<file path="src/rtl/stride_sequence_generator.sv">
`default_nettype none
// +--------------------------------------------------------------------------+
// | Module      : stride_sequence_generator                                   |
// | Description : Bounded up/down stride counter with wrap pulse and          |
// |               oneshot stop. Optional macro SEQGEN_GRAY_OUT_EN adds a      |
// |               combinational Gray-coded copy of Q on port q_gray.          |
// | Revision    : 1.0 - initial release                                       |
// +--------------------------------------------------------------------------+
module stride_sequence_generator #(
    parameter int               WIDTH     = 8,
    parameter logic [WIDTH-1:0] RESET_VAL = '0
) (
    input  logic             clk,
    input  logic             clear,
    input  logic             en,
    input  logic             load,
    input  logic             dir,
    input  logic             oneshot,
    input  logic [WIDTH-1:0] start,
    input  logic [WIDTH-1:0] limit,
    input  logic [WIDTH-1:0] step,
    output logic [WIDTH-1:0] Q,
    output logic             wrap,
`ifdef SEQGEN_GRAY_OUT_EN
    output logic             done,
    output logic [WIDTH-1:0] q_gray
`else
    output logic             done
`endif
);

    logic [WIDTH-1:0] r_q;
    logic             r_wrap;
    logic             r_done;

    logic [WIDTH:0]   w_sum;
    logic [WIDTH-1:0] w_diff;
    logic             w_bounds_inverted;
    logic             w_wrap_up;
    logic             w_wrap_dn;
    logic             w_adv;
    logic [WIDTH-1:0] w_q_next;
    logic             w_wrap;

    // Sum is one bit wider so all-ones plus step never aliases below limit.
    assign w_sum             = {1'b0, r_q} + {1'b0, step};
    assign w_diff            = r_q - step;
    assign w_bounds_inverted = (start > limit);
    assign w_wrap_up         = w_bounds_inverted || (w_sum > {1'b0, limit});
    assign w_wrap_dn         = w_bounds_inverted || (r_q < step) || (w_diff < start);
    assign w_adv             = en && !load && !r_done;

    // Candidate next value and wrap flag for an advance; zero stride is a pure hold.
    always_comb begin
        w_q_next = r_q;
        w_wrap   = 1'b0;
        if (step != '0) begin
            if (!dir) begin
                if (w_wrap_up) begin
                    w_q_next = start;
                    w_wrap   = 1'b1;
                end else begin
                    w_q_next = w_sum[WIDTH-1:0];
                end
            end else begin
                if (w_wrap_dn) begin
                    w_q_next = limit;
                    w_wrap   = 1'b1;
                end else begin
                    w_q_next = w_diff;
                end
            end
        end
    end

    // Sequence state: load beats advance; done freezes Q until load or clear.
    always_ff @(posedge clk or posedge clear) begin
        if (clear) begin
            r_q    <= RESET_VAL;
            r_wrap <= 1'b0;
            r_done <= 1'b0;
        end else if (load) begin
            r_q    <= start;
            r_wrap <= 1'b0;
            r_done <= 1'b0;
        end else if (w_adv) begin
            r_q    <= w_q_next;
            r_wrap <= w_wrap;
            if (w_wrap && oneshot) begin
                r_done <= 1'b1;
            end
        end else begin
            r_wrap <= 1'b0;
        end
    end

    assign Q    = r_q;
    assign wrap = r_wrap;
    assign done = r_done;

`ifdef SEQGEN_GRAY_OUT_EN
    // Follows Q directly, so it shows Gray(RESET_VAL) while clear is held.
    assign q_gray = r_q ^ (r_q >> 1);
`endif

endmodule
`default_nettype wire

</file>
<file path="config.mk">
export PLATFORM = asap7
export DESIGN_NAME = stride_sequence_generator
export DESIGN_NICKNAME = d
export VERILOG_FILES = /design/src/rtl/stride_sequence_generator.sv
export SDC_FILE = /design/constraint.sdc
export NUM_CORES = 1
export LEC_CHECK = 0
export ABC_AREA = 1
export BUFFER_PORTS_ARGS = -buffer_cell BUFx4_ASAP7_75t_R
export CAP_MARGIN = 20
export CORE_ASPECT_RATIO = 1.25
export CORE_MARGIN = 2.5
export CORE_UTILIZATION = 54
export CORNER = BC
export DETAILED_ROUTE_END_ITERATION = 8
export PLACE_DENSITY = 0.79
export SYNTH_ARGS = -nofsm -noshare
export SYNTH_HDL_FRONTEND = slang
export SYNTH_SLANG_ARGS = --single-unit
</file>
<file path="constraint.sdc">
# times in ps, capacitances in fF
create_clock -name clk -period 440 [get_ports clk]
set_input_delay 132 -clock clk [delete_from_list [all_inputs] [get_ports clk]]
set_output_delay 132 -clock clk [all_outputs]
set_load 2 [all_outputs]
</file>
==> results_dict.tcl, run 1 <==
set metrics [dict create \
    drc 0 \
    syn-cell-area_um2 41.38 \
    synth_top_area_cell "OAI21x1" \
    wl_um 972 \
    cp-end-kind "flop" \
    nets 495 \
    h-tree-depth 1 \
    wl_m2_um 308 \
    crit_fanout 7 \
    synth.most_common_cell "INVx1" \
    synth.area.top_cells "OAI21x1 17%, AOI21x1 12%, NAND2x1 10%" \
    synth_top_cells_by_count "62 x INVx1, 59 x OAI21x1, 49 x NAND2x1" \
    placementRows 35 \
    grt_pass1_wl_um 1547 \
    crit_arrival_ps 457 \
    io_pins 40 \
    start_util_pct 56.31 \
    ir_worst_vdd_mv 1.573 \
    fin_crit_sh_pct 98.26 \
    async_flop_share_pct 100.0 \
    gp_congestion 0.5453 \
    routed_via_density 6.289 \
    hold_ws_ps 42.50 \
    drive_above_1_share_pct 30.94 \
    startpoint_type "input pin" \
    cts_buffers 3 \
    setup_viol 0 \
    grt.overflow.total 0 \
    layout_min_cycle_time_ps 432.3 \
    p_leak_nw 29.61 \
    wl_per_cell_um 1.837 \
    vias 3327 \
    dp_hpwl_um 871.3 \
    dp.cells 522 \
    slew_headroom_pct 69.24 \
    rrSetupSlack_ps 37 \
    r2r_start "Q[1]" \
    path_class "in -> reg" \
    synth_cell_type_count 36 \
    layout.cells.non_filler 529 \
    finalHoldViolCount 0 \
    syn_to_final_growth_pct 20.65 \
    fmax_mhz 2313 \
    maxCapViolations 0 \
    dr.pass1.iters 3 \
    root_buffer "BUFx2" \
    drt-initial-drc-count 55 \
    critPathLaunch "step[0]" \
    reg2regPathDepth 19 \
    dieWidth_um 12.83 \
    antenna_cells 0 \
    ys_ff_latch 10 \
    ant_nets 0 \
    utilization_pct 67.94 \
    cts_tree "done" \
    r2r_end "Q[3]" \
    clkTransAtPathRegs_ps 16 \
    grt_pass1_vias 3289 \
    port_buffers 39 \
    grt_max_degree 18 \
    synthCells 389 \
    hold_class "reg -> reg" \
    final.setup_skew_ps 1.994 \
    ctsLongestPathBuffers 2 \
    die_y_um 14.79 \
    tightest_slew_ps 98.43 \
    dr_wl_m4_um 96 \
    power_mw 0.4482 \
    yosys_warnings 1 \
    timing.critical_path.to "Q[3]" \
    rsz0062_at_grt "false" \
    maxSlewViolCount 0 \
    syn_area_per_cell_um2 0.1064 \
    power-per-cell-area_mw_per_mm2 8978 \
    yosysSeqAreaShare_pct 9.161 \
    clock_latency_ps 30 \
    top_layer "M5" \
    ys.flop_type "DFFASRHQNx1" \
    core_area_um2 73.48 \
    status "completed" \
    dieArea_um2 189.7 \
    cts_sinks 10 \
    wl_m3_um 536 \
    cp.required_ps 465 \
    grt_use_total_pct 6.271 \
    yosysTopAreaCellShare_pct 16.63 \
]
-- state kept, by name, indices dropped and copies added (netlist names) --
register,flops
done,1
wrap,1
Q,8
-- cell type report --
| type | count | area, um2 |
|---|---|---|
| Multi-Input combinational cell | 293 | 33.07 |
| Fill cell | 402 | 23.56 |
| Timing Repair Buffer | 68 | 6.663 |
| Sequential cell | 10 | 3.791 |
| Inverter | 74 | 3.528 |
| Tap cell | 70 | 2.041 |
| Tie cell | 10 | 0.4374 |
| Clock buffer | 4 | 0.3937 |
-- how the worst min path moves through the flow --
stage,start,to,cells after the start
6_report,done,done,1
5_1_grt,done,done,1
4_1_cts,done,done,1
3_5_place_dp,done,done,1
3_3_place_gp,done,done,1
2_1_floorplan,done,done,1
-- cells by family after synthesis --
group,after synthesis,synth area share (%)
xor+xnor,18,7.012
flops,10,9.161
simple gates,136,32.84
buf+inv,86,11.52
compound gates,130,35.94
fa+ha+maj,8,3.418
other cells,1,0.1057
-- worst max-delay path, stage by stage --
cell	delay [ps]
BUFx6f	10
NAND2x2	6
FAx1	23
OAI21x1	12
AO21x1	18
AND2x2	16
OAI22x1	12
FAx1	21
FAx1	37
BUFx3	20
AND2x4	13
OR4x1	21
AO21x1	18
AOI21x1	14
OAI21x1	18
BUFx3	22
OAI21x1	10
OAI21x1	9
AOI21x1	13
OAI21x1	8
-- cells in the final DEF, fill, tap and decap left out, types with 2 or more instances in the layout --
cell | synthesis | final
AND2x2 | 16 | 14
AND2x4 | 1 | 3
AND3x1 | 2 | 2
AND4x1 | 2 | 2
AO21x1 | 14 | 14
AOI21x1 | 44 | 44
AOI22x1 | 3 | 3
BUFx2 | 4 | 3
BUFx3 | 2 | 28
BUFx4 | 1 | 37
BUFx6f | 4 | 3
DFFASRHQNx1 | 10 | 10
FAx1 | 5 | 5
INVx1 | 62 | 62
INVx2 | 9 | 8
INVx4 | 3 | 4
MAJx2 | 3 | 3
NAND2x1 | 49 | 48
NAND2x2 | 10 | 11
NAND3x1 | 8 | 8
NOR2x1 | 38 | 38
NOR2x2 | 4 | 4
NOR3x1 | 2 | 2
OA21x2 | 5 | 5
OAI21x1 | 59 | 60
OAI22x1 | 3 | 3
OR4x1 | 2 | 2
TIEHIx1 | 1 | 10
XNOR2x2 | 8 | 8
XOR2x2 | 9 | 9
-- where the power goes --
part | total [mW] | internal (mW) | switching (mW)
combinational | 0.374 | 0.150 | 0.225
clock | 0.0320 | 0.0193 | 0.0128
sequential | 0.0417 | 0.0339 | 0.00780
total | 0.448 | 0.203 | 0.245
-- metal layers --
metal / vias up / track usage [%]
M1: 1364 / -
M2: 1779 / 11.52
M3: 162 / 14.69
M4: 22 / 2.493
M5: 0 / 1.233
M6: 0 / 0
M7: - / 0
-- through the flow --
step / instance area [um2] / setup TNS (ps) / setup slack (ps)
after floorplan: 42.06 / -259.8 / -38.05
after CTS: 49.75 / 0 / 0.7115
after global routing: 49.92 / 0 / 0.3464
final: 49.92 / 0 / 7.668
after detailed placement: 49.06 / -496.2 / -51.17
after global placement: 49.06 / -452.4 / -47.15
-- timing repair --
action / in CTS / in global routing
setup endpoints to repair: 10 / 10
resized for setup: 0 / 7
cloned: 1 / 0
hold buffers: 0 / 0
setup buffers: 2 / 0
pin swaps: 7 / 5
Power figures use the tool's default switching activity.
==> run 2: changes to the inputs <==
CELL_PAD_IN_SITES_DETAIL_PLACEMENT = 1   (was unset)
CELL_PAD_IN_SITES_GLOBAL_PLACEMENT = 1   (was unset)
CORE_ASPECT_RATIO = 1.1   (was 1.25)
CORE_UTILIZATION = 41   (was 54)
PLACE_DENSITY = unset   (was 0.79)
PLACE_DENSITY_LB_ADDON = 0.1   (was unset)
==> run 2 against run 1 <==
Hold slack gained 1.4 ps. Sequential cell count is the same. Largest cell class unchanged. Via count grew 2.9%. Design area grew 2.2%. Highest routed layer unchanged. Critical path depth is the same. The flow now finishes with violations (negative setup slack). Fmax shrank 2.3%. Sequential power grew 2%.
==> results_dict.tcl, run 2 (synthesis gave the netlist of run 1 again) <==
set metrics [dict create \
    maxCapViolations 0 \
    switching_share_pct 54.73 \
    top_layer "M5" \
    wl_m3_um 591 \
    slew_headroom_pct 67.69 \
    cts_hold_buf 0 \
    hold_class "reg -> reg" \
    gp_congestion 0.5554 \
    p_leak_nw 31.04 \
    ir_worst_vdd_mv 1.951 \
    root_buffer "BUFx2" \
    dieWidth_um 14.58 \
    io_pins 40 \
    status "finished with violations" \
    setup_viol 8 \
    place_ws_ps -52.44 \
    fin_ws_ps -2.638 \
    crit_arrival_ps 457 \
    grt_pass1_wl_um 1736 \
    p_comb_share_pct 85.9 \
    layout_common_cells "62 x INVx1, 59 x OAI21x1, 48 x NAND2x1" \
    fin_crit_sh_pct 100.6 \
    drc 0 \
    drive_above_1_share_pct 31.90 \
    crit_fanout 7 \
    placed_area_um2 49.64 \
    cts_sinks 10 \
    path_class "in -> reg" \
    start_util_pct 42.43 \
    cp.required_ps 455 \
    startpoint_type "input pin" \
    p_switching_mw 0.2471 \
    critical-path-top-delay-family "compound AO/OA/AOI/OAI gates" \
    layout_commonest_cell "INVx1" \
    pwr-share-seq_pct 9.5 \
    final.setup_skew_ps 2.129 \
    antenna_cells 0 \
    vias 3424 \
    timing.critical_path.buf_inv 3 \
    cts_buffers 3 \
    wl_per_cell_um 2.022 \
    ctsLongestPathBuffers 2 \
    tightest_slew_ps 103.4 \
    ant_nets 0 \
    routed_via_density 6.341 \
    dp_hpwl_um 990.7 \
    intPower_mw 0.2044 \
    core_area_um2 97.51 \
    syn_to_final_growth_pct 23.26 \
    placementRows 38 \
    rrSetupSlack_ps 46 \
    grt.overflow.total 0 \
    dieArea_um2 226.5 \
    cp-end-kind "flop" \
    wl_um 1092 \
    fillCellCount 755 \
    h-tree-depth 1 \
    grt_use_total_pct 5.867 \
    crit_path_frequent_cell "OAI21x1" \
    power-per-cell-area_mw_per_mm2 8854 \
    tns_ps -7.958 \
    cts_tree "done" \
    power_mw 0.4515 \
    rsz0062_at_grt "true" \
    nets 501 \
    drt-initial-drc-count 51 \
    pwr-share-clk_pct 4.7 \
    die_y_um 15.54 \
    fin_area_um2 51.00 \
    violations "negative setup slack" \
    slowest_delay_ps 39 \
    grt_pass1_vias 3387 \
    hold_ws_ps 43.92 \
    largest_reg_flops 8 \
    crit_slowest_cell "FAx1" \
    clock_latency_ps 29 \
    fmax_mhz 2259 \
    port_buffers 39 \
    maxSlewViolCount 0 \
    clkTransAtPathRegs_ps 13 \
    dr_wl_m4_um 72 \
    layout_min_cycle_time_ps 442.6 \
    grt_max_degree 18 \
    finalHoldViolCount 0 \
    dr.pass1.iters 3 \
    wl_m2_um 402 \
    path_cells "BUFx12f -> NAND2x2 -> FAx1 -> OAI21x1 -> AO21x1 -> AND2x2 -> OAI22x1 -> FAx1 -> FAx1 -> BUFx3 -> NOR2x1 -> OR4x1 -> AO21x1 -> AOI21x1 -> OAI21x1 -> BUFx6f -> AND2x4 -> OAI21x1 -> AOI21x1 -> OAI21x1" \
]
==> run 2: area by class of cell <==
cell class | instances | area, um2 | share of cell area [%]
Sequential cell | 10 | 3.791 | 7.433
Multi-Input combinational cell | 292 | 33.13 | 64.95
Inverter | 74 | 3.528 | 6.918
Tie cell | 10 | 0.4374 | 0.8576
Timing Repair Buffer | 75 | 7.684 | 15.07
Tap cell | 76 | 2.216 | 4.345
Clock buffer | 3 | 0.2187 | 0.4288
==> run 2: routing by layer <==
layer / vias up / GRT usage [%]
M6: 0 / 0
M2: 1930 / 11.77
M4: 19 / 2.088
M7: - / 0
M1: 1373 / -
M3: 102 / 13.30
M5: 0 / 0.8720
==> run 2: stage by stage <==
step,util (%),std cells
6_report,52.30,540
5_1_grt,52.30,540
4_1_cts,52.15,539
3_5_place_dp,50.91,532
3_3_place_gp,50.91,532
2_1_floorplan,-,398
==> run 2: final timing paths <==
| path | cells past startpoint | startpoint | to |
|---|---|---|---|
| max in group asynchronous | 2 | clear | Q[3] |
| max | 20 | step[0] | Q[2] |
| min | 1 | done | done |
| max reg2reg | 19 | Q[1] | Q[2] |
| min reg2reg | 1 | done | done |
| min in group asynchronous | 2 | clear | wrap |
==> run 2: worst reg2reg max path: stages, from the launching register on <==
cell         delay [ps]
DFFASRHQNx1          51
INVx1                18
FAx1                 32
OAI21x1              14
AO21x1               19
AND2x2               17
OAI22x1              12
FAx1                 22
FAx1                 39
BUFx3                20
NOR2x1                8
OR4x1                23
AO21x1               18
AOI21x1              10
OAI21x1              12
BUFx6f               19
AND2x4               17
OAI21x1              10
AOI21x1              11
OAI21x1              10
==> run 2: timing repair <==
| item | 4_1_cts | 5_1_grt |
|---|---|---|
| gates resized for setup | 14 | 1 |
| setup endpoints to repair | 10 | 10 |
| setup buffers | 4 | 1 |
| pin swaps | 11 | 3 |
| gates cloned | 0 | 0 |
==> run 2: power by group through the flow <==
stage                     registers (mW)  clock network (mW)  logic (mW)
after floorplan                   0.0421                   0       0.301
after global placement            0.0435                   0       0.376
after detailed placement          0.0434                   0       0.380
after CTS                         0.0428              0.0210       0.389
after global routing              0.0432              0.0223       0.406
final                             0.0427              0.0211       0.388
==> run 3: changes to the inputs <==
CAP_MARGIN = unset   (was 20)
SETUP_SLACK_MARGIN = 50.0   (was unset)
==> run 3 against run 2 <==
The flow still finishes with violations (negative setup slack). Fmax rose by 0.12%. Clock power is 2% higher. Largest cell class unchanged. Core utilization is 0.12 points higher. Die area unchanged. Sequential power hardly changed. Highest routed layer unchanged. Clock skew is 0.53 ps higher. Design area is 0.23% higher. Sequential cell count did not move. Combinational power hardly changed. Sequential share of layout area is essentially flat.
==> results_dict.tcl, run 3 (synthesis gave the netlist of run 1 again) <==
set metrics [dict create \
    final.setup_skew_ps 2.658 \
    crit_fanout 7 \
    dieArea_um2 226.5 \
    clock_latency_ps 30 \
    grt_pass1_vias 3388 \
    utilization_pct 52.42 \
    power_mw 0.4528 \
    cts_buffers 3 \
    hold_ws_ps 43.85 \
    dieWidth_um 14.58 \
    p_leak_nw 31.25 \
    hold_class "reg -> reg" \
    min_path_cells 1 \
    violations "negative setup slack" \
    maxCapViolations 0 \
    ctsLongestPathBuffers 2 \
    fin_area_um2 51.12 \
    fillCellCount 751 \
    placementRows 38 \
    antenna_cells 0 \
    port_buffers 39 \
    rsz0062_at_grt "true" \
    maxSlewViolCount 0 \
    drt-initial-drc-count 49 \
    clkTransAtPathRegs_ps 13 \
    placed_area_um2 49.64 \
    tightest_slew_ps 102.9 \
    largest_reg_flops 8 \
    cp-end-kind "flop" \
    gp_congestion 0.5554 \
    status "finished with violations" \
    drive_above_1_share_pct 31.90 \
    crit_arrival_ps 457 \
    reg2regPathDepth 20 \
    fmax_mhz 2262 \
    root_buffer "BUFx2" \
    routed_via_density 6.304 \
    h-tree-depth 1 \
    dp.cells 532 \
    path_class "in -> reg" \
    syn_to_final_growth_pct 23.54 \
    finalHoldViolCount 0 \
    layout.cells.non_filler 540 \
    setup_viol 8 \
    dr.pass1.iters 3 \
    fin_ws_ps -2.086 \
    layout_min_cycle_time_ps 442.1 \
    die_y_um 15.54 \
    power-per-cell-area_mw_per_mm2 8859 \
    wl_per_cell_um 2.028 \
    final-seq-area_um2 3.791 \
    cts_sinks 10 \
    layout_common_cells "62 x INVx1, 59 x OAI21x1, 48 x NAND2x1" \
    vias 3404 \
    multi_input_area_um2 33.24 \
    slew_headroom_pct 67.85 \
    ant_nets 0 \
    core_area_um2 97.51 \
    ir_worst_vdd_mv 1.951 \
    grt_pass1_wl_um 1741 \
    layout_commonest_cell "INVx1" \
    wl_m2_um 400 \
    wl_um 1095 \
    cp.required_ps 455 \
    start_util_pct 42.43 \
    grt_max_degree 18 \
    wl_m3_um 594 \
    nets 501 \
    cts_tree "done" \
    drc 0 \
    dr_wl_m4_um 74 \
    io_pins 40 \
    dp_hpwl_um 990.7 \
    startpoint_type "input pin" \
    grt_use_total_pct 5.885 \
    fin_crit_sh_pct 100.5 \
    grt.overflow.total 0 \
]
[run 3: cell types whose count changed in the layout (fill, tap and decap cells not counted)]
cell    change
AND2x2      -2
AND2x4      +2
[run 3: area by class of cell]
class / count / area share, %
clock buffer: 3 / 0.4278
inverter: 74 / 6.902
multi-input combinational: 292 / 65.03
sequential: 10 / 7.416
tap: 76 / 4.335
tie: 10 / 0.8557
timing repair buffer: 75 / 15.03
[run 3: timing repair]
action | CTS | global route
pin swaps | 16 | 2
setup buffers | 4 | 1
hold buffers | 0 | 0
endpoints found under the setup margin | 10 | 10
gates resized for setup | 17 | 0
[run 3: critical path, stage by stage]
cell and delay [ps]:
BUFx12f 10, NAND2x2 6, FAx1 28, OAI21x1 13, AO21x1 19, AND2x2 17
OAI22x1 12, FAx1 22, FAx1 39, BUFx3 20, NOR2x1 8, OR4x1 22
AO21x1 18, AOI21x1 10, OAI21x1 12, BUFx6f 19, AND2x4 15, OAI21x1 10
AOI21x1 10, OAI21x1 10
[run 3: per-layer routing]
layer | up-vias | global-route usage, % | part of all wire, %
M7 | - | 0 | 0
M6 | 0 | 0 | 0
M5 | 0 | 0.8720 | 2.4
M4 | 21 | 2.088 | 6.8
M3 | 102 | 13.35 | 54
M2 | 1908 | 11.80 | 37
M1 | 1373 | - | -
[run 3: where the power goes]
group | switching, mW | total, mW | internal [mW]
clock network | 0.0123 | 0.0215 | 0.00921
logic | 0.227 | 0.389 | 0.162
registers | 0.00873 | 0.0427 | 0.0340
total | 0.248 | 0.453 | 0.205
[run 3: stage by stage]
stage               setup slack, ps  TNS, ps
CTS                         -0.9155   -2.529
global route                 -19.00   -150.1
detailed placement           -52.44   -497.9
floorplan                    -38.05   -259.8
global placement             -47.94   -457.4
finish                       -2.086   -8.373
[run 3: path summary, 6_finish.rpt]
path,start,to,slack [ps]
setup reg to reg,Q[1],Q[5],46
min in group asynchronous,clear,wrap,121
max in group asynchronous,clear,Q[3],306
hold / removal,done,done,44
hold reg to reg,done,done,44
setup / recovery,step[0],Q[2],-2
